### src/rtl/draw_ball_if.sv
// rtl/draw_ball_if.sv - video timing plus pixel bus between pipeline stages
interface draw_ball_if;
  logic [10:0] hcount;
  logic        hsync;
  logic        hblnk;
  logic [10:0] vcount;
  logic        vsync;
  logic        vblnk;
  logic [11:0] rgb;

  modport master (output hcount, hsync, hblnk, vcount, vsync, vblnk, rgb);
  modport slave  (input  hcount, hsync, hblnk, vcount, vsync, vblnk, rgb);
endinterface

### src/rtl/draw_ball.sv
// rtl/draw_ball.sv - ball sprite overlay, per-frame motion and wall/paddle/brick collisions
module draw_ball #(
  parameter int          BALL_SIZE  = 10,
  parameter logic [11:0] BALL_COLOR = 12'hfff,
  parameter int          SPEED      = 2,
  parameter int          START_X    = 395,
  parameter int          START_Y    = 500,
  parameter int          SCREEN_W   = 800,
  parameter int          SCREEN_H   = 600,
  parameter int          PADDLE_Y   = 560,
  parameter int          PADDLE_W   = 100,
  parameter int          GRID_X0    = 100,
  parameter int          GRID_Y0    = 50,
  parameter int          COL_PITCH  = 150,
  parameter int          ROW_PITCH  = 75,
  parameter int          B_WIDTH    = 100,
  parameter int          B_HEIGHT   = 50
) (
  input  logic        pclk,
  input  logic        reset,
  draw_ball_if.slave  vin,
  draw_ball_if.master vout,
  input  logic [15:0] blocks_in,
  input  logic [10:0] paddle_x_in,
  input  logic        launch,
  output logic [15:0] block_hit,
  output logic        ball_lost,
  output logic [10:0] ball_x,
  output logic [10:0] ball_y
);

  localparam logic signed [11:0] BS    = 12'(BALL_SIZE);
  localparam logic signed [11:0] SPD   = 12'(SPEED);
  localparam logic signed [11:0] SW    = 12'(SCREEN_W);
  localparam logic signed [11:0] SH    = 12'(SCREEN_H);
  localparam logic signed [11:0] PY    = 12'(PADDLE_Y);
  localparam logic signed [11:0] PW    = 12'(PADDLE_W);
  localparam logic signed [11:0] BW    = 12'(B_WIDTH);
  localparam logic signed [11:0] BH    = 12'(B_HEIGHT);
  localparam logic signed [11:0] X_MAX = 12'(SCREEN_W - BALL_SIZE);
  localparam logic signed [11:0] Y_MAX = 12'(SCREEN_H - BALL_SIZE);
  localparam logic [10:0]        X0    = 11'(START_X);
  localparam logic [10:0]        Y0    = 11'(START_Y);

  typedef enum logic [1:0] {IDLE, MOVE, HIT, LOST} state_t;

  state_t      state_q, state_d;
  logic [10:0] ball_x_q, ball_x_d, ball_y_q, ball_y_d;
  logic        dx_neg_q, dx_neg_d, dy_down_q, dy_down_d;
  logic [3:0]  hit_idx_q, hit_idx_d;
  logic        vsync_prev_q, vsync_prev_d;
  logic [10:0] hcount_q, hcount_d, vcount_q, vcount_d;
  logic        hsync_q, hsync_d, hblnk_q, hblnk_d, vsync_q, vsync_d, vblnk_q, vblnk_d;
  logic [11:0] rgb_q, rgb_d;

  logic              tick, in_ball, on_paddle, brick_found, do_move;
  logic [3:0]        brick_idx;
  logic signed [11:0] nx, ny, px, cx, cy;

  function automatic logic signed [11:0] brick_x(input int c);
    return 12'(GRID_X0 + c * COL_PITCH);
  endfunction

  function automatic logic signed [11:0] brick_y(input int r);
    return 12'(GRID_Y0 + r * ROW_PITCH);
  endfunction

  function automatic logic [10:0] clamp(input logic signed [11:0] v, input logic signed [11:0] hi);
    if (v < 12'sd0)   return '0;
    else if (v > hi)  return hi[10:0];
    else              return v[10:0];
  endfunction

  always_comb begin
    hcount_d     = vin.hcount;
    hsync_d      = vin.hsync;
    hblnk_d      = vin.hblnk;
    vcount_d     = vin.vcount;
    vsync_d      = vin.vsync;
    vblnk_d      = vin.vblnk;
    vsync_prev_d = vin.vsync;
    in_ball = !vin.hblnk && !vin.vblnk &&
              ({1'b0, vin.hcount} >= {1'b0, ball_x_q}) &&
              ({1'b0, vin.hcount} <  {1'b0, ball_x_q} + 12'(BALL_SIZE)) &&
              ({1'b0, vin.vcount} >= {1'b0, ball_y_q}) &&
              ({1'b0, vin.vcount} <  {1'b0, ball_y_q} + 12'(BALL_SIZE));
    rgb_d = in_ball ? BALL_COLOR : vin.rgb;
  end

  // Candidate position and collision tests, evaluated every cycle but only used on a tick
  always_comb begin
    tick = vin.vsync && !vsync_prev_q;
    nx   = $signed({1'b0, ball_x_q}) + (dx_neg_q ? -SPD : SPD);
    ny   = $signed({1'b0, ball_y_q}) + (dy_down_q ? SPD : -SPD);
    px   = $signed({1'b0, paddle_x_in});
    cx   = nx + (BS >>> 1);
    cy   = ny + (BS >>> 1);
    on_paddle = dy_down_q && (ny + BS >= PY) && (nx + BS > px) && (nx - PW < px);
    brick_found = 1'b0;
    brick_idx   = '0;
    for (int i = 15; i >= 0; i--) begin
      if (!blocks_in[i] &&
          cx >= brick_x(i % 4) && cx < brick_x(i % 4) + BW &&
          cy >= brick_y(i / 4) && cy < brick_y(i / 4) + BH) begin
        brick_found = 1'b1;
        brick_idx   = 4'(i);
      end
    end
  end

  // The launching tick already advances the ball, so motion starts on that same frame
  always_comb begin
    state_d   = state_q;
    ball_x_d  = ball_x_q;
    ball_y_d  = ball_y_q;
    dx_neg_d  = dx_neg_q;
    dy_down_d = dy_down_q;
    hit_idx_d = hit_idx_q;
    do_move   = 1'b0;
    case (state_q)
      IDLE: begin
        if (tick && launch) begin
          state_d = MOVE;
          do_move = 1'b1;
        end
      end
      MOVE: do_move = tick;
      HIT:  state_d = MOVE;
      LOST: begin
        state_d   = IDLE;
        ball_x_d  = X0;
        ball_y_d  = Y0;
        dx_neg_d  = 1'b0;
        dy_down_d = 1'b0;
      end
      default: state_d = IDLE;
    endcase
    if (do_move) begin
      if (ny + BS >= SH) begin
        state_d = LOST;
      end else if (on_paddle) begin
        dy_down_d = 1'b0;
        ball_y_d  = clamp(PY - BS, Y_MAX);
        ball_x_d  = clamp(nx, X_MAX);
      end else if (brick_found) begin
        state_d   = HIT;
        hit_idx_d = brick_idx;
        dy_down_d = !dy_down_q;
      end else begin
        if (nx <= 12'sd0) begin
          ball_x_d = '0;
          dx_neg_d = 1'b0;
        end else if (nx + BS >= SW) begin
          ball_x_d = clamp(X_MAX, X_MAX);
          dx_neg_d = 1'b1;
        end else begin
          ball_x_d = clamp(nx, X_MAX);
        end
        if (ny <= 12'sd0) begin
          ball_y_d  = '0;
          dy_down_d = 1'b1;
        end else begin
          ball_y_d = clamp(ny, Y_MAX);
        end
      end
    end
  end

  always_ff @(posedge pclk or posedge reset) begin
    if (reset) begin
      state_q      <= IDLE;
      ball_x_q     <= X0;
      ball_y_q     <= Y0;
      dx_neg_q     <= 1'b0;
      dy_down_q    <= 1'b0;
      hit_idx_q    <= '0;
      vsync_prev_q <= 1'b0;
      hcount_q     <= '0;
      hsync_q      <= 1'b0;
      hblnk_q      <= 1'b0;
      vcount_q     <= '0;
      vsync_q      <= 1'b0;
      vblnk_q      <= 1'b0;
      rgb_q        <= '0;
    end else begin
      state_q      <= state_d;
      ball_x_q     <= ball_x_d;
      ball_y_q     <= ball_y_d;
      dx_neg_q     <= dx_neg_d;
      dy_down_q    <= dy_down_d;
      hit_idx_q    <= hit_idx_d;
      vsync_prev_q <= vsync_prev_d;
      hcount_q     <= hcount_d;
      hsync_q      <= hsync_d;
      hblnk_q      <= hblnk_d;
      vcount_q     <= vcount_d;
      vsync_q      <= vsync_d;
      vblnk_q      <= vblnk_d;
      rgb_q        <= rgb_d;
    end
  end

  assign vout.hcount = hcount_q;
  assign vout.hsync  = hsync_q;
  assign vout.hblnk  = hblnk_q;
  assign vout.vcount = vcount_q;
  assign vout.vsync  = vsync_q;
  assign vout.vblnk  = vblnk_q;
  assign vout.rgb    = rgb_q;
  assign block_hit   = (state_q == HIT) ? (16'd1 << hit_idx_q) : 16'd0;
  assign ball_lost   = (state_q == LOST);
  assign ball_x      = ball_x_q;
  assign ball_y      = ball_y_q;

endmodule
### src/flat_wrapper.sv
// flat-port wrapper written by rule: the top's interface ports become plain ports
module draw_ball_flat 
#(
  parameter int          BALL_SIZE  = 10,
  parameter logic [11:0] BALL_COLOR = 12'hfff,
  parameter int          SPEED      = 2,
  parameter int          START_X    = 395,
  parameter int          START_Y    = 500,
  parameter int          SCREEN_W   = 800,
  parameter int          SCREEN_H   = 600,
  parameter int          PADDLE_Y   = 560,
  parameter int          PADDLE_W   = 100,
  parameter int          GRID_X0    = 100,
  parameter int          GRID_Y0    = 50,
  parameter int          COL_PITCH  = 150,
  parameter int          ROW_PITCH  = 75,
  parameter int          B_WIDTH    = 100,
  parameter int          B_HEIGHT   = 50
)
  (pclk, reset, blocks_in, paddle_x_in, launch, block_hit, ball_lost, ball_x, ball_y, vin_hcount, vin_hsync, vin_hblnk, vin_vcount, vin_vsync, vin_vblnk, vin_rgb, vout_hcount, vout_hsync, vout_hblnk, vout_vcount, vout_vsync, vout_vblnk, vout_rgb);
  draw_ball_if vin_i ();
  draw_ball_if vout_i ();
  input  logic pclk;
  input  logic reset;
  input  logic [15:0] blocks_in;
  input  logic [10:0] paddle_x_in;
  input  logic launch;
  output logic [15:0] block_hit;
  output logic ball_lost;
  output logic [10:0] ball_x;
  output logic [10:0] ball_y;
  input wire logic [$bits(vin_i.hcount)-1:0] vin_hcount;
  input wire logic [$bits(vin_i.hsync)-1:0] vin_hsync;
  input wire logic [$bits(vin_i.hblnk)-1:0] vin_hblnk;
  input wire logic [$bits(vin_i.vcount)-1:0] vin_vcount;
  input wire logic [$bits(vin_i.vsync)-1:0] vin_vsync;
  input wire logic [$bits(vin_i.vblnk)-1:0] vin_vblnk;
  input wire logic [$bits(vin_i.rgb)-1:0] vin_rgb;
  output wire logic [$bits(vout_i.hcount)-1:0] vout_hcount;
  output wire logic [$bits(vout_i.hsync)-1:0] vout_hsync;
  output wire logic [$bits(vout_i.hblnk)-1:0] vout_hblnk;
  output wire logic [$bits(vout_i.vcount)-1:0] vout_vcount;
  output wire logic [$bits(vout_i.vsync)-1:0] vout_vsync;
  output wire logic [$bits(vout_i.vblnk)-1:0] vout_vblnk;
  output wire logic [$bits(vout_i.rgb)-1:0] vout_rgb;
  assign vin_i.hcount = vin_hcount;
  assign vin_i.hsync = vin_hsync;
  assign vin_i.hblnk = vin_hblnk;
  assign vin_i.vcount = vin_vcount;
  assign vin_i.vsync = vin_vsync;
  assign vin_i.vblnk = vin_vblnk;
  assign vin_i.rgb = vin_rgb;
  assign vout_hcount = vout_i.hcount;
  assign vout_hsync = vout_i.hsync;
  assign vout_hblnk = vout_i.hblnk;
  assign vout_vcount = vout_i.vcount;
  assign vout_vsync = vout_i.vsync;
  assign vout_vblnk = vout_i.vblnk;
  assign vout_rgb = vout_i.rgb;
  draw_ball #(.BALL_SIZE(BALL_SIZE), .BALL_COLOR(BALL_COLOR), .SPEED(SPEED), .START_X(START_X), .START_Y(START_Y), .SCREEN_W(SCREEN_W), .SCREEN_H(SCREEN_H), .PADDLE_Y(PADDLE_Y), .PADDLE_W(PADDLE_W), .GRID_X0(GRID_X0), .GRID_Y0(GRID_Y0), .COL_PITCH(COL_PITCH), .ROW_PITCH(ROW_PITCH), .B_WIDTH(B_WIDTH), .B_HEIGHT(B_HEIGHT)) u_core (.pclk(pclk), .reset(reset), .vin(vin_i), .vout(vout_i), .blocks_in(blocks_in), .paddle_x_in(paddle_x_in), .launch(launch), .block_hit(block_hit), .ball_lost(ball_lost), .ball_x(ball_x), .ball_y(ball_y));
endmodule
### config.mk
export PLATFORM = ihp-sg13g2
export DESIGN_NAME = draw_ball_flat
export DESIGN_NICKNAME = d
export VERILOG_FILES = /design/src/rtl/draw_ball_if.sv /design/src/rtl/draw_ball.sv /design/src/flat_wrapper.sv
export SDC_FILE = /design/constraint.sdc
export NUM_CORES = 1
export LEC_CHECK = 0
export ABC_AREA = 1
export BUFFER_PORTS_ARGS = -buffer_cell sg13g2_buf_2
export CAP_MARGIN = 20
export CORE_MARGIN = 17
export CORE_UTILIZATION = 43
export CTS_CLUSTER_SIZE = 7
export DETAILED_ROUTE_END_ITERATION = 10
export PLACE_DENSITY = 0.73
export RECOVER_POWER = 100
export SYNTH_ARGS = -nofsm -noshare
export SYNTH_HDL_FRONTEND = slang
export SYNTH_SLANG_ARGS = --single-unit
### constraint.sdc
create_clock -name pclk -period 4.4 [get_ports pclk]
set_clock_uncertainty 0.1 [all_clocks]
set_input_delay 0.88 -clock pclk [delete_from_list [all_inputs] [get_ports pclk]]
set_output_delay 0.88 -clock pclk [all_outputs]
set_load 0.05 [all_outputs]
# After elaboration in Yosys (flattened, before gate mapping)
# Cells that the tools add are included.
[totals] input_bits=68 rom_bits=0 latchBits=0 output_inout_bits=77 wordCells=229 reg_bits=68 mem_count=0 mem_bits_rw=0
[classes] shift=1 n_mul=0 n_eq_ne=3 add_sub_neg=9 n_lt_le_gt_ge=31 n_bitwise=2 mux=74 n_div=0 n_reduce_logical=96
[op_table] operator="$mux 11" n=17
[op_table] operator="$logic_and 1x1->1" n=74
[op_table] operator="$mux 4" n=16
[op_table] operator="$ge 12x11->1 const B" n=4
[op_table] operator="$lt 12x10->1 const B" n=3
[op_table] operator="$lt 12x9->1 const B" n=3
[op_table] operator="$mux 12" n=3
[op_table] operator="$mux 1" n=30
[op_table] operator="$add 11x4->12 const B" n=2
[op_table] operator="$add 12x12->12" n=2
[op_table] operator="$add 12x4->12 const B" n=2
[op_table] operator="$add 12x5->12 const B" n=2
[op_table] operator="$ge 12x10->1 const B" n=2
[op_table] operator="$ge 12x8->1 const B" n=2
[op_table] operator="$ge 12x9->1 const B" n=2
[op_table] operator="$gt 12x11->1 const B" n=2
[op_table] operator="$le 12x1->1 const B" n=2
[op_table] operator="$lt 11x12->1" n=2
[op_table] operator="$lt 12x1->1 const B" n=2
[op_table] operator="$ge 11x11->1" n=2
[op_table] operator="$logic_not 1->1" n=20
[op_table] operator="$mux 16" n=1
[op_table] operator="$shl 1x4->16 const A" n=1
[op_table] operator="$ge 12x7->1 const B" n=1
[op_table] operator="13 further kinds" n=19

# Logic depth before layout (Yosys ltp)
# Gate-level depths: netlist (run 1).
[logic_depth] word_depth=28 ltp_mapped=31 mapped_depth_nobuf=29

# Worst setup path before layout (run 1)
# Ideal clock, no wire load.
[synth_path] kind="register to register" from="register u_core.ball_x_q[2] (netlist: u_core.ball_x[2])" to="register u_core.ball_y_q[6] (netlist: u_core.ball_y[6])" synth_period_minus_slack_ns=2.744 required_ns=4.183 t_arrival_ns=2.527 slack_ns=1.656 setup_ns=0.117 path_stages_with_launch=26 path_buffers=2 cell_sequence="dfrbpq_1 -> buf_16 -> xor2_1 -> xnor2_1 -> nor2_2 -> nor2_2 -> nand2_2 -> nor2_2 -> nand2_2 -> nor2_2 -> inv_2 -> nor2_2 -> nor2_1 -> nand2b_2 -> nand3_1 -> nor2_1 -> nand2b_1 -> nand3_1 -> nand2_2 -> nand3_1 -> nor2_2 -> nand2_2 -> buf_4 -> o21ai_1 -> nand2_2 -> nand2_2"
[synth_via] elab_chain_cells=27 elab_cells_between_ends=100 classes_between="add/sub (4); order compare (10); mux (20); reduce/logical (66)"
[synth_rtl] item="start: declaration" line_no="draw_ball.sv:48" rtl="logic [10:0] ball_x_q, ball_x_d, ball_y_q, ball_y_d;"
[synth_rtl] item="start signal: assignment" line_no="draw_ball.sv:187" rtl="ball_x_q <= ball_x_d;"
[synth_rtl] item="$add 12x12->12 (*)" line_no="draw_ball.sv:93" rtl="nx = $signed({1'b0, ball_x_q}) + (dx_neg_q ? -SPD : SPD);"
[synth_rtl] item="$add 12x4->12" line_no="draw_ball.sv:96" rtl="cx = nx + (BS >>> 1);"
[synth_rtl] item="$ge 12x11->1" line_no="draw_ball.sv:103" rtl="cx >= brick_x(i % 4) && cx < brick_x(i % 4) + BW &&"
[synth_rtl] item="$logic_and 1x1->1" line_no="draw_ball.sv:102" rtl="if (!blocks_in[i] &&"
[synth_rtl] item="$logic_and 1x1->1 (2 in a row)" line_no="draw_ball.sv:103"
[synth_rtl] item="$logic_and 1x1->1" line_no="draw_ball.sv:104" rtl="cy >= brick_y(i / 4) && cy < brick_y(i / 4) + BH) begin"
[synth_rtl] item="$mux 1 (16 in a row)" line_no="draw_ball.sv:102"
[synth_rtl] item="$mux 11" line_no="draw_ball.sv:145" rtl="end else if (brick_found) begin"
[synth_rtl] item="$mux 11 (*)" line_no="draw_ball.sv:141" rtl="end else if (on_paddle) begin"
[synth_rtl] item="$mux 11 (*)" line_no="draw_ball.sv:139" rtl="if (ny + BS >= SH) begin"
[synth_rtl] item="$mux 11 (*)" line_no="draw_ball.sv:138" rtl="if (do_move) begin"
[synth_rtl] item="end signal: assignment" line_no="draw_ball.sv:188" rtl="ball_y_q <= ball_y_d;"
[synth_rtl] item="end: declaration" line_no="draw_ball.sv:48"
# Every way passes the cells marked *; elsewhere a longest branch is shown, timed or not.
# A chain may end at the register's enable or synchronous reset.

# Worst setup path after layout (run 1)
[layout_path] from="register u_core.dx_neg_q" to="register u_core.ball_y_q[0] (netlist: u_core.ball_y[0])"
[layout_via] elab_chain_cells=28 elab_cells_between_ends=101 classes_between="add/sub (4); order compare (10); mux (21); reduce/logical (66)"
[layout_rtl] item="start: declaration" line_no="draw_ball.sv:49" rtl="logic dx_neg_q, dx_neg_d, dy_down_q, dy_down_d;"
[layout_rtl] item="start signal: assignment" line_no="draw_ball.sv:189" rtl="dx_neg_q <= dx_neg_d;"
[layout_rtl] item="$mux 12 (*)" line_no="draw_ball.sv:93"
[layout_rtl] item="$add 12x12->12 (*)" line_no="draw_ball.sv:93"
[layout_rtl] item="$add 12x4->12" line_no="draw_ball.sv:96"
[layout_rtl] item="$ge 12x11->1" line_no="draw_ball.sv:103"
[layout_rtl] item="$logic_and 1x1->1" line_no="draw_ball.sv:102"
[layout_rtl] item="$logic_and 1x1->1 (2 in a row)" line_no="draw_ball.sv:103"
[layout_rtl] item="$logic_and 1x1->1" line_no="draw_ball.sv:104"
[layout_rtl] item="$mux 1 (16 in a row)" line_no="draw_ball.sv:102"
[layout_rtl] item="$mux 11" line_no="draw_ball.sv:145"
[layout_rtl] item="$mux 11 (*)" line_no="draw_ball.sv:141"
[layout_rtl] item="$mux 11 (*)" line_no="draw_ball.sv:139"
[layout_rtl] item="$mux 11 (*)" line_no="draw_ball.sv:138"
# Marks and branches as above.

==> qor.log, run 1 <==
qor: job.timing.max_cap.violations 0
qor: yosys.synth_compound_gate_area_share 12.83%
qor: yosys.synthesis.nets 1,061
qor: detailed_routing.drt_drc_violations_left 0
qor: setup_path.timing.critical_path.required 4.47 ns
qor: global_route.first_global_vias 6,641
qor: layout.ff_latch_area 3331 sq um
qor: layout.layout.filler_cells 1,619
qor: yosys.synth_flop_cell sg13g2_dfrbpq_1
qor: yosys.synth-simple-area-share 40.69%
qor: sta.fanout_violations 1
qor: layout.num_antenna_cells 0
qor: power.int_power 2.523 mW
qor: yosys.main_combinational_cell_family_by_area_after_synthesis simple AND/OR/NAND/NOR gates
qor: detailed_routing.first_iter_violations 401
qor: cts.clkLatencyLatePin 0.29 ns
qor: cts.worst_setup_hold_path_clk_slew 0.03 ns
qor: cts.cts.hold.buffers_added 0
qor: place.port_buffers 144
qor: cts.cts_setup_buffers 0
qor: layout.multi_input_area 6726 sq um
qor: yosys.netlist-cell-type-count 33
qor: setup_path.crit_arrival 3.80 ns
qor: sta.slew_viol_final 0
qor: global_route.pin_count_of_the_biggest_net_entering_global_routing 17
qor: yosys.yosysSeqAreaShare 29.51%
qor: floorplanning.tap_cells 0
qor: outcome.run_status finished, violations left
qor: setup_path.rr_endpoint u_core.ball_y[0]$_DFFE_PP0P_
qor: sta.max_freq 0.2682 GHz
qor: floorplanning.placement_rows 42
qor: setup_path.critical_path.endpoint_type flip-flop
qor: global_route.grt_remaining_overflow 0
qor: detailed_routing.antenna_violating_nets_post_route 0
qor: power.vdd_ir_drop_max 0.007328 V
qor: yosys.synth-xor-area-share 6.428%
qor: sta.tightest_pin_transition 0.4423 ns
qor: global_route.first_pass_grt_wire_length 41,440 um
qor: power.share_comb_of_total_power 62.6%
qor: sta.max_transition_margin 82.36%
qor: outcome.failed_checks max-fanout violations
qor: cts.clock_tree_from_tritoncts done
qor: power.cellLeakagePower 838.8 nW
qor: layout.synthToLayoutAreaGrowth 15.38%
qor: cts.htreeDepth 4
qor: yosys.synthDominantCellAreaShare 29.51%
qor: detailed_routing.drt_wl_total 25,770 um
qor: yosys.post_synthesis_mux_area_share 0%
qor: hold_path.hp-class reg -> reg
qor: power.power.switching_fraction 49.14%
qor: floorplanning.start_util 43.97%
qor: hold_path.worstHoldPathCells 2
qor: layout.utilization 50.73%
qor: setup_path.path_max_fanout 8
qor: sta.final.min_clock_period 3.728 ns
qor: place.dpl.hpwl 21,440 um
qor: cts.ctsLongestPathBuffers 2
qor: floorplanning.boundaryPins 145
qor: yosys.syn-cell-area 11,290 sq um
qor: power.switching_power 2.439 mW
qor: setup_path.worst_setup_path_start_kind flip-flop
qor: detailed_routing.drt-wirelength-per-cell 22.20 um
qor: floorplanning.vertical_extent_of_the_die 196.0 um
qor: global_route.antenna_found_initial 0
qor: sta.layout_worst_path_cycle_share 84.73%
qor: place.gp_routability_congestion 0.5510
qor: setup_path.ff2ff_path_depth 25
qor: sta.setup_repair_after_global_routing_missed_its_margin no
qor: yosys.average_size_of_a_mapped_cell 11.37 sq um
qor: floorplanning.floorplan.core_area 25,680 sq um
qor: setup_path.worstSetupPathType reg -> reg
qor: yosys.ys_seq_elements 68
qor: layout.layout.nets 1,219
qor: layout.drive_above_1_share 9.216%
qor: detailed_routing.via_count 6,771
qor: setup_path.r2r_start u_core.dx_neg_q$_DFF_PP0_
qor: cts.clkSinkCount 68
qor: setup_path.ff2ff_setup_slack 0.67 ns
qor: cts.clockRootBuffer sg13g2_buf_8
qor: sta.finalSetupTns 0 ns
qor: cts.post_cts.resized_instances 0
qor: yosys.netlist_top_cells_area sg13g2_dfrbpq_1, sg13g2_nand2_1, sg13g2_nor2_1
qor: cts.clock_buffer_count_from_cts 17
qor: sta.timing_hold_violations_final 0
qor: yosys.ys.warnings.count 1
qor: power.power-per-cell-area 381.0 nW/um^2
qor: yosys.synth.largest_area_cell sg13g2_dfrbpq_1
qor: power.sequential_power_share 21.6%
qor: yosys.netlist_instances 993
qor: power.clock_power_share 15.8%
qor: floorplanning.chip_width 196.0 um
qor: detailed_routing.avgViaCountPerCell 5.832
qor: floorplanning.fp.dieArea 38,430 sq um
qor: detailed_routing.detail_route.first_pass.iterations 5
qor: hold_path.min_from u_core.hit_idx_q[2]$_DFFE_PP0P_
qor: hold_path.hold_path_end u_core.hit_idx_q[2]$_DFFE_PP0P_
qor: sta.finalSetupViolCount 0
qor: global_route.globalRouteTotalUtil 8.961%
[worst max path at each step]
| stage | start | endpoint | slack, ns | depth (start not counted) |
|---|---|---|---|---|
| 6_report | u_core.dx_neg_q$_DFF_PP0_ | u_core.ball_y[0]$_DFFE_PP0P_ | 0.67 | 25 |
| 5_1_grt | u_core.dx_neg_q$_DFF_PP0_ | u_core.ball_x[5]$_DFF_PP0_ | 0.23 | 26 |
| 4_1_cts | u_core.dx_neg_q$_DFF_PP0_ | u_core.ball_x[5]$_DFF_PP0_ | 0.91 | 26 |
| 3_5_place_dp | u_core.dx_neg_q$_DFF_PP0_ | u_core.ball_x[5]$_DFF_PP0_ | 0.94 | 26 |
| 3_3_place_gp | u_core.dx_neg_q$_DFF_PP0_ | u_core.ball_x[5]$_DFF_PP0_ | 1.06 | 26 |
| 2_1_floorplan | u_core.ball_x[2]$_DFF_PP0_ | u_core.ball_y[6]$_DFF_PP1_ | 1.66 | 25 |
[registers in the layout (all words and copies together) (netlist names)]
signal and flops:
u_core.vout.hsync 1, u_core.ball_x 11, u_core.vout.hcount 11, u_core.vout.rgb 12, u_core.vout.vcount 11, u_core.dx_neg_q 1
u_core.state_q 2, u_core.vout.hblnk 1, u_core.ball_y 11, u_core.hit_idx_q 4, u_core.vout.vblnk 1, u_core.dy_down_q 1
u_core.vsync_prev_q 1
[worst max-delay path: stages, from the launching register on]
cell and delay [ns]:
sg13g2_dfrbpq_1 0.23, sg13g2_buf_1 0.20, sg13g2_buf_1 0.19, sg13g2_xor2_1 0.22, sg13g2_xnor2_1 0.32, sg13g2_nor2_1 0.16, sg13g2_nor2_1 0.12, sg13g2_nand2_2 0.09
sg13g2_nor2_2 0.10, sg13g2_nand2_2 0.08, sg13g2_nor2_2 0.08, sg13g2_nand2_1 0.06, sg13g2_nand2_1 0.06, sg13g2_buf_1 0.15, sg13g2_nand3_1 0.19, sg13g2_nor2_1 0.09
sg13g2_nor2_1 0.04, sg13g2_nand2_1 0.05, sg13g2_nand3_1 0.09, sg13g2_nand2_1 0.06, sg13g2_nand3_1 0.11, sg13g2_nor2_1 0.28, sg13g2_nand2_2 0.14, sg13g2_buf_1 0.17
sg13g2_nand2_1 0.14, sg13g2_a21oi_1 0.09
[layout make-up]
class	instances	area share (%)
Inverter	146	6.240
Sequential cell	68	25.57
Multi-Input combinational cell	744	51.63
Clock inverter	12	0.5014
Timing Repair Buffer	174	10.31
Clock buffer	17	5.752
[stage by stage]
stage / hold slack [ns] / cell area (sq um) / instances / power [mW] / setup WS, ns
after detailed placement: 0.2061 / 12450 / 1132 / 4.181 / 0.9364
after CTS: 0.2152 / 13260 / 1161 / 4.995 / 0.9070
after global placement: 0.1998 / 12450 / 1132 / 4.134 / 1.058
after global routing: 0.2373 / 13030 / 1161 / 5.401 / 0.2340
after floorplan: 0.1901 / 11290 / 993 / 3.539 / 1.656
final: 0.2138 / 13030 / 1161 / 4.963 / 0.6719
[cell usage after synthesis (4+ instances only)]
cell type        instances
sg13g2_nor2b_2           4
sg13g2_nor2b_1           7
sg13g2_nor3_1           32
sg13g2_dfrbpq_1         68
sg13g2_buf_1            24
sg13g2_nor2_2           16
sg13g2_nor2_1          105
sg13g2_nand3_1          81
sg13g2_xnor2_1          37
sg13g2_nand4_1          12
sg13g2_buf_2             5
sg13g2_nand2_1         198
sg13g2_a21oi_1          46
sg13g2_nand2_2          26
sg13g2_xor2_1           13
sg13g2_nor4_1           22
sg13g2_buf_4             4
sg13g2_inv_1           135
sg13g2_a22oi_1          25
sg13g2_inv_2             9
sg13g2_o21ai_1          65
sg13g2_a221oi_1          8
sg13g2_nand2b_1         32
sg13g2_nand3b_1          5
[cells in the final DEF, fill, tap and decap left out, drive strengths merged]
cell / Yosys / final
dfrbpq: 68 / 68
and3: 1 / 1
and2: 2 / 2
nand4: 12 / 12
xor2: 13 / 13
nand3: 81 / 81
xnor2: 37 / 37
nand2b: 33 / 33
nor3: 33 / 33
a21o: 2 / 2
buf: 35 / 191
nor2b: 11 / 11
o21ai: 65 / 65
or3: 1 / 1
inv: 146 / 158
a221oi: 8 / 8
a22oi: 25 / 25
nand2: 224 / 224
nand3b: 5 / 5
nor4: 22 / 22
nor2: 121 / 121
a21oi: 48 / 48
[power by group through the flow]
stage	Clock, mW	Combinational (mW)	Sequential [mW]
after global placement	0	3.06	1.08
after floorplan	0	2.45	1.09
after detailed placement	0	3.10	1.08
after global routing	0.826	3.49	1.09
final	0.784	3.11	1.07
after CTS	0.799	3.12	1.08
[metal layers]
metal   share of wire [%]  wire (um)  global-route usage, %
Metal3                 48      12360                  15.22
Metal2                 49      12570                  21.18
Metal5                  0          0                      0
Metal4                3.2        834                0.06896
[logic make-up (layout without fill, tap and decap cells)]
group	count (synthesis)	after routing
XOR/XNOR	50	50
flip-flops	68	68
AND/OR/NAND/NOR	546	546
buffers and inverters	181	349
AO/OA/AOI/OAI	148	148
No activity file was read; power rests on OpenSTA's default activity.
==> run 2: changes to the inputs <==
Clock period 4.4 ns to 3.8 ns, I/O delays scaled along.
==> run 2 against run 1 <==
- the run still ends with max-fanout violations unresolved
- cell count unchanged
- core utilization is 0.11 points higher
- routed wire length shrank 0.64%
- final area grew 0.22%
- worst setup slack lost 0.27 ns
- non-clock buffer count is the same
- first-iteration DRC count fell by 9.5%
- clock power increased by 16%
- sequential cell count stayed put
- global-route usage down 0.19 points
- combinational power is 16% higher
- critical path type unchanged
- critical endpoint is now u_core.ball_x[9]$_DFF_PP0_
- largest cell class unchanged
==> qor.log, run 2 (synthesized netlist as in run 1, its figures left out) <==
qor: sta.finalSetupTns 0 ns [unchanged]
qor: layout.largest_register_ff_count 12 [unchanged]
qor: job.timing.max_cap.violations 0 [unchanged]
qor: detailed_routing.first_iter_violations 363 [-9.5%]
qor: setup_path.cp_slowest_stage_delay 0.33 ns [about the same]
qor: setup_path.rr_endpoint u_core.ball_x[9]$_DFF_PP0_
qor: layout.layout.nets 1,219 [unchanged]
qor: sta.finalSetupViolCount 0 [unchanged]
qor: layout.synthToLayoutAreaGrowth 15.64%
qor: setup_path.critical_path.endpoint u_core.ball_x[9]$_DFF_PP0_
qor: place.port_buffers 144 [unchanged]
qor: power.sequential_power_share 21.6% [about the same]
qor: setup_path.path_max_fanout 8 [unchanged]
qor: place.dp.cells 1,132 [unchanged]
qor: sta.fanout_violations 1 [unchanged]
qor: setup_path.timing.critical_path.required 3.86 ns [-0.61 ns]
qor: place.gp_routability_congestion 0.5678 [+3.0%]
qor: floorplanning.tap_cells 0 [unchanged]
qor: place.dpl.hpwl 21,110 um [-1.5%]
qor: global_route.first_global_vias 6,663 [+0.33%]
qor: setup_path.crit_start u_core.dx_neg_q$_DFF_PP0_
qor: sta.setup_repair_after_global_routing_missed_its_margin no
qor: floorplanning.boundaryPins 145 [unchanged]
qor: power.power.switching_fraction 49.08% [-0.059 points]
qor: outcome.failed_checks max-fanout violations
qor: layout.design_area 13,060 sq um [+0.22%]
qor: detailed_routing.detail_route.first_pass.iterations 4 [-1]
qor: layout.utilization 50.84% [+0.11 points]
qor: layout.final-instance-count-excl-fill 1,161 [unchanged]
qor: cts.clock_buffer_count_from_cts 17 [unchanged]
qor: layout.layout.filler_cells 1,627 [+0.49%]
qor: sta.worst_hold_slack 0.2106 ns [-0.003195 ns]
qor: floorplanning.start_util 43.97% [unchanged]
qor: power.total_power 5.750 mW [+16%]
qor: sta.post-route-worst-setup-slack 0.4029 ns [-0.2689 ns]
qor: cts.post_cts.resized_instances 0 [unchanged]
qor: detailed_routing.drt_drc_violations_left 0 [unchanged]
qor: outcome.run_status finished, violations left
qor: floorplanning.fp.dieArea 38,430 sq um [unchanged]
qor: detailed_routing.drt_wl_total 25,610 um [-0.64%]
qor: setup_path.critical_path_depth 24 [-4.0%]
qor: cts.cts.hold.buffers_added 0 [unchanged]
qor: power.clock_power_share 15.8% [about the same]
qor: layout.commonest_cells_after_routing_fill_and_taps_aside sg13g2_nand2_1, sg13g2_inv_1, sg13g2_buf_1
qor: place.placed_area 12,450 sq um [about the same]
qor: power.power-per-cell-area 440.4 nW/um^2 [+16%]
qor: power.cellLeakagePower 840.2 nW [+0.17%]
qor: detailed_routing.drt-wirelength-per-cell 22.06 um [-0.64%]
qor: cts.worst_setup_hold_path_clk_slew 0.03 ns [about the same]
qor: cts.htreeDepth 4 [unchanged]
qor: global_route.first_pass_grt_wire_length 40,460 um [-2.4%]
qor: detailed_routing.avgViaCountPerCell 5.811 [-0.37%]
qor: global_route.grt_remaining_overflow 0 [unchanged]
qor: global_route.globalRouteTotalUtil 8.767% [-0.19 points]
qor: layout.drive_above_1_share 9.819% [+0.60 points]
qor: layout.most_frequent_standard_cell_in_the_layout_excluding_fill_and_tap_cells sg13g2_nand2_1
qor: power.switching_power 2.822 mW [+16%]
qor: setup_path.cp_common_cell sg13g2_nor2_2
qor: layout.num_antenna_cells 0 [unchanged]
qor: cts.cts_setup_buffers 0 [unchanged]
qor: cts.clockRootBuffer sg13g2_buf_8
qor: setup_path.critPathTopFamily simple AND/OR/NAND/NOR gates
qor: floorplanning.placement_rows 42 [unchanged]
qor: cts.clkLatencyLatePin 0.29 ns [about the same]
qor: setup_path.worst_setup_path_start_kind flip-flop
qor: floorplanning.chip_width 196.0 um [unchanged]
qor: sta.max_transition_margin 82.89% [+0.53 points]
qor: place.pre_cts_ws 0.5211 ns [-0.4153 ns]
qor: cts.ctsLongestPathBuffers 2 [unchanged]
qor: setup_path.r2r_start u_core.dx_neg_q$_DFF_PP0_
qor: floorplanning.floorplan.core_area 25,680 sq um [unchanged]
qor: power.int_power 2.927 mW [+16%]
qor: sta.max_freq 0.2944 GHz [+9.7%]
qor: cts.clkSinkCount 68 [unchanged]
qor: global_route.antenna_found_initial 0 [unchanged]
qor: sta.final.min_clock_period 3.397 ns [-0.3311 ns]
qor: setup_path.critical_path.endpoint_type flip-flop
qor: setup_path.ff2ff_path_depth 24 [-4.0%]
qor: sta.slew_viol_final 0 [unchanged]
qor: detailed_routing.via_count 6,746 [-0.37%]
qor: setup_path.worstSetupPathType reg -> reg
qor: sta.tightest_pin_transition 0.4291 ns [-0.01326 ns]
qor: setup_path.crit_arrival 3.46 ns [-0.34 ns]
qor: setup_path.ff2ff_setup_slack 0.40 ns [-0.27 ns]
qor: cts.clock_tree_from_tritoncts done
qor: power.share_comb_of_total_power 62.5% [about the same]
qor: setup_path.worst_path_max_delay_cell sg13g2_xnor2_1
qor: floorplanning.vertical_extent_of_the_die 196.0 um [unchanged]
qor: setup_path.number_of_buffers_and_inverters_on_the_critical_path 2 [-2]
qor: setup_path.timing.critical_path.cells buf_1 > xor2_1 > xnor2_1 > nor2_2 > nor2_2 > nand2_2 > nor2_2 > nand2_2 > nor2_2 > nand2_2 > nand2_2 > buf_1 > nand3_1 > nand3_1 > nor2_2 > nor2_2 > nor2_2 > nor2_2 > nand3_1 > nor2b_1 > nand2_1 > nor2_2 > nand2_2 > o21ai_1
qor: hold_path.hp-class reg -> reg
qor: global_route.pin_count_of_the_biggest_net_entering_global_routing 17 [unchanged]
qor: detailed_routing.antenna_violating_nets_post_route 0 [unchanged]
qor: power.vdd_ir_drop_max 0.01276 V [+74%]
qor: sta.layout_worst_path_cycle_share 89.40% [+4.7 points]
qor: sta.timing_hold_violations_final 0 [unchanged]
-- run 2: cell types whose count changed in the layout (fill, tap and decap cells not counted) --
cell            change
sg13g2_nand2_1      -5
sg13g2_inv_4        +1
sg13g2_nor2b_1      +2
sg13g2_inv_2        -1
sg13g2_nor2_2       +4
sg13g2_nor2_1       -4
sg13g2_nand2_2      +5
sg13g2_nor2b_2      -2
-- run 2: how the worst min path moves through the flow --
stage / from / endpoint / slack, ns / cells past startpoint
after floorplan: u_core.hit_idx_q[3]$_DFFE_PP0P_ / u_core.hit_idx_q[3]$_DFFE_PP0P_ / 0.19 / 2
after global placement: u_core.hit_idx_q[1]$_DFFE_PP0P_ / u_core.hit_idx_q[1]$_DFFE_PP0P_ / 0.20 / 2
after detailed placement: u_core.hit_idx_q[3]$_DFFE_PP0P_ / u_core.hit_idx_q[3]$_DFFE_PP0P_ / 0.21 / 2
after CTS: u_core.hit_idx_q[1]$_DFFE_PP0P_ / u_core.hit_idx_q[1]$_DFFE_PP0P_ / 0.22 / 2
after global routing: u_core.hit_idx_q[2]$_DFFE_PP0P_ / u_core.hit_idx_q[2]$_DFFE_PP0P_ / 0.25 / 2
final: u_core.hit_idx_q[1]$_DFFE_PP0P_ / u_core.hit_idx_q[1]$_DFFE_PP0P_ / 0.21 / 2
-- run 2: area by class of cell --
| cell class | instances | area (sq um) | area share, % |
|---|---|---|---|
| sequential | 68 | 3331 | 25.51 |
| inverter | 146 | 816.5 | 6.253 |
| clock inverter | 12 | 65.32 | 0.5003 |
| clock buffer | 17 | 749.3 | 5.739 |
| timing repair buffer | 174 | 1343 | 10.28 |
| multi-input combinational | 744 | 6751 | 51.71 |
-- run 2: power by group through the flow --
stage          combinational (mW)  clock (mW)  sequential (mW)
2_1_floorplan                2.84           0             1.26
5_1_grt                      4.03       0.953             1.26
3_5_place_dp                 3.57           0             1.25
4_1_cts                      3.60       0.926             1.25
6_report                     3.60       0.910             1.24
3_3_place_gp                 3.53           0             1.25
-- run 2: worst min-delay path, cell delays in order (launching register included) --
cell and delay (ns):
sg13g2_dfrbpq_1 0.17, sg13g2_inv_1 0.04, sg13g2_o21ai_1 0.06
-- run 2: layer usage --
metal	part of all wire, %	GRT usage, %	wire length, um	vias to the layer above
Metal5	0	0	0	-
Metal2	50	20.62	12710	3010
Metal1	-	-	-	3601
Metal3	48	14.95	12200	135
Metal4	2.7	0.1034	693	0
==> run 3: changes to the inputs <==
Settings changed: PLACE_DENSITY 0.73 to 0.7.
==> run 3 against run 2 <==
- the run still ends with max-fanout violations unresolved
- worst setup slack better by 0.12 ns
- sequential cell count unchanged
- critical path depth up 3
- critical path type unchanged
- highest routed layer unchanged
==> qor.log, run 3 (synthesized netlist as in run 1, its figures left out) <==
qor: outcome.run_status finished, violations left
qor: outcome.failed_checks max-fanout violations
qor: setup_path.timing.critical_path.required 3.87 ns [about the same]
qor: layout.design_area 13,050 sq um [about the same]
qor: global_route.grt_remaining_overflow 0 [unchanged]
qor: sta.setup_repair_after_global_routing_missed_its_margin no
qor: place.dp.cells 1,134 [+0.18%]
qor: sta.tightest_pin_transition 0.4380 ns [+0.008908 ns]
qor: detailed_routing.first_iter_violations 379 [+4.4%]
qor: setup_path.worstSetupPathType reg -> reg
qor: global_route.first_pass_grt_wire_length 40,750 um [+0.73%]
qor: floorplanning.vertical_extent_of_the_die 196.0 um [unchanged]
qor: layout.num_antenna_cells 0 [unchanged]
qor: sta.layout_worst_path_cycle_share 86.35% [-3.0 points]
qor: layout.final-instance-count-excl-fill 1,163 [+0.17%]
qor: global_route.first_global_vias 6,651 [-0.18%]
qor: cts.worst_setup_hold_path_clk_slew 0.03 ns [about the same]
qor: setup_path.worst_path_max_delay_cell sg13g2_dfrbpq_1
qor: layout.layout.filler_cells 1,685 [+3.6%]
qor: sta.slew_viol_final 0 [unchanged]
qor: layout.synthToLayoutAreaGrowth 15.54% [about the same]
qor: layout.drive_above_1_share 9.200% [-0.62 points]
qor: cts.clock_buffer_count_from_cts 17 [unchanged]
qor: global_route.globalRouteTotalUtil 8.915% [+0.15 points]
qor: place.gp_routability_congestion 0.5436 [-4.3%]
qor: place.pre_cts_ws 0.6505 ns [+0.1293 ns]
qor: floorplanning.floorplan.core_area 25,680 sq um [unchanged]
qor: power.power-per-cell-area 439.8 nW/um^2 [-0.14%]
qor: cts.clockRootBuffer sg13g2_buf_8
qor: floorplanning.placement_rows 42 [unchanged]
qor: place.port_buffers 144 [unchanged]
qor: layout.utilization 50.80% [about the same]
qor: hold_path.hp-class reg -> reg
qor: setup_path.cp_common_cell sg13g2_nand2_1
qor: power.total_power 5.738 mW [-0.22%]
qor: detailed_routing.drt-wirelength-per-cell 22.13 um [+0.32%]
qor: cts.clkLatencyLatePin 0.30 ns [about the same]
qor: cts.post_cts.resized_instances 0 [unchanged]
qor: sta.max_transition_margin 82.53% [-0.36 points]
qor: cts.htreeDepth 4 [unchanged]
qor: detailed_routing.drt_wl_total 25,730 um [+0.49%]
qor: sta.finalSetupTns 0 ns [unchanged]
qor: sta.finalSetupViolCount 0 [unchanged]
qor: power.cellLeakagePower 825.6 nW [-1.7%]
qor: setup_path.number_of_buffers_and_inverters_on_the_critical_path 3 [+1]
qor: cts.clock_tree_from_tritoncts done
qor: setup_path.worst_setup_path_start_kind flip-flop
qor: layout.layout.nets 1,221 [+0.16%]
qor: place.placed_area 12,460 sq um [+0.10%]
qor: setup_path.critical_path.endpoint_type flip-flop
qor: floorplanning.boundaryPins 145 [unchanged]
qor: floorplanning.tap_cells 0 [unchanged]
qor: detailed_routing.metal3WireLength 12,330 um [+1.1%]
qor: floorplanning.start_util 43.97% [unchanged]
qor: sta.post-route-worst-setup-slack 0.5187 ns [+0.1158 ns]
qor: job.timing.max_cap.violations 0 [unchanged]
qor: cts.ctsLongestPathBuffers 2 [unchanged]
qor: floorplanning.chip_width 196.0 um [unchanged]
qor: sta.timing_hold_violations_final 0 [unchanged]
qor: cts.cts.hold.buffers_added 0 [unchanged]
qor: setup_path.critPathTopFamily simple AND/OR/NAND/NOR gates
qor: cts.cts_setup_buffers 0 [unchanged]
qor: floorplanning.fp.dieArea 38,430 sq um [unchanged]
qor: sta.worst_hold_slack 0.2146 ns [+0.004043 ns]
qor: sta.final.min_clock_period 3.281 ns [-0.1158 ns]
qor: sta.fanout_violations 1 [unchanged]
qor: global_route.pin_count_of_the_biggest_net_entering_global_routing 17 [unchanged]
qor: cts.clkSinkCount 68 [unchanged]
qor: sta.max_freq 0.3048 GHz [+3.5%]
qor: layout.largest_register_ff_count 12 [unchanged]
qor: detailed_routing.detail_route.first_pass.iterations 4 [unchanged]
qor: detailed_routing.drt_drc_violations_left 0 [unchanged]
qor: detailed_routing.drt-metal2-wl 12,660 um [-0.43%]
qor: detailed_routing.antenna_violating_nets_post_route 0 [unchanged]
qor: setup_path.cp_slowest_stage_delay 0.25 ns [-0.08 ns]
qor: global_route.antenna_found_initial 0 [unchanged]
qor: power.vdd_ir_drop_max 0.01042 V [-18%]
qor: detailed_routing.route.metal4.wl 742 um [+7.1%]
qor: place.dpl.hpwl 21,380 um [+1.3%]
qor: setup_path.path_max_fanout 8 [unchanged]
qor: setup_path.crit_arrival 3.35 ns [-0.11 ns]
qor: detailed_routing.via_count 6,645 [-1.5%]
qor: detailed_routing.avgViaCountPerCell 5.714 [-1.7%]
qor: layout.most_frequent_standard_cell_in_the_layout_excluding_fill_and_tap_cells sg13g2_nand2_1
qor: layout.commonest_cells_after_routing_fill_and_taps_aside sg13g2_nand2_1, sg13g2_inv_1, sg13g2_buf_1
-- run 3: per-layer routing --
metal | vias to the layer above | part of all wire [%] | global-route usage (%)
Metal1 | 3595 | - | -
Metal4 | 0 | 2.9 | 0.1494
Metal2 | 2904 | 49 | 20.72
Metal5 | - | 0 | 0
Metal3 | 146 | 48 | 15.36
-- run 3: worst paths after layout --
kind                       cells after the start                              end  slack (ns)                            start
min reg2reg                                    2  u_core.hit_idx_q[0]$_DFFE_PP0P_        0.21  u_core.hit_idx_q[0]$_DFFE_PP0P_
max reg2reg                                   27       u_core.ball_x[1]$_DFF_PP1_        0.52        u_core.dx_neg_q$_DFF_PP0_
min in group asynchronous                      2  u_core.vout.hcount[2]$_DFF_PP0_        0.68                            reset
max in group asynchronous                      5  u_core.vout.vcount[6]$_DFF_PP0_        2.21                            reset
max                                           27       u_core.ball_x[1]$_DFF_PP1_        0.52        u_core.dx_neg_q$_DFF_PP0_
min                                            2  u_core.hit_idx_q[0]$_DFFE_PP0P_        0.21  u_core.hit_idx_q[0]$_DFFE_PP0P_
-- run 3: where the power goes --
| part | total (mW) | internal, mW | switching, mW |
|---|---|---|---|
| registers | 1.24 | 1.14 | 0.102 |
| clock network | 0.904 | 0.639 | 0.264 |
| logic | 3.59 | 1.15 | 2.45 |
| total | 5.74 | 2.92 | 2.81 |
-- run 3: final cells by class --
cell class | count | area [sq um] | share of cell area (%)
clock inverter | 12 | 65.32 | 0.5007
timing repair buffer | 176 | 1357 | 10.40
clock buffer | 17 | 749.3 | 5.744
inverter | 146 | 816.5 | 6.259
multi-input combinational | 744 | 6726 | 51.56
sequential | 68 | 3331 | 25.54
-- run 3: worst reg2reg max path: stages, from the launching register on --
cell and delay, ns:
sg13g2_dfrbpq_1 0.25, sg13g2_buf_1 0.19, sg13g2_xnor2_1 0.15, sg13g2_nor2_1 0.09, sg13g2_nand2_1 0.07, sg13g2_nand2_2 0.06, sg13g2_nand3_1 0.12, sg13g2_nand2_1 0.10
sg13g2_nand2_2 0.08, sg13g2_nand2_1 0.08, sg13g2_nand2_1 0.06, sg13g2_nand2_1 0.13, sg13g2_nand2_2 0.08, sg13g2_nand2_2 0.04, sg13g2_buf_1 0.15, sg13g2_nand3_1 0.18
sg13g2_nand3_1 0.09, sg13g2_nor2_2 0.05, sg13g2_nor2_2 0.05, sg13g2_nor2_2 0.05, sg13g2_nor2_2 0.07, sg13g2_nand3_1 0.08, sg13g2_nor2b_1 0.10, sg13g2_nand2_1 0.19
sg13g2_nor2_2 0.19, sg13g2_nand2_1 0.18, sg13g2_inv_1 0.10, sg13g2_a21oi_2 0.06
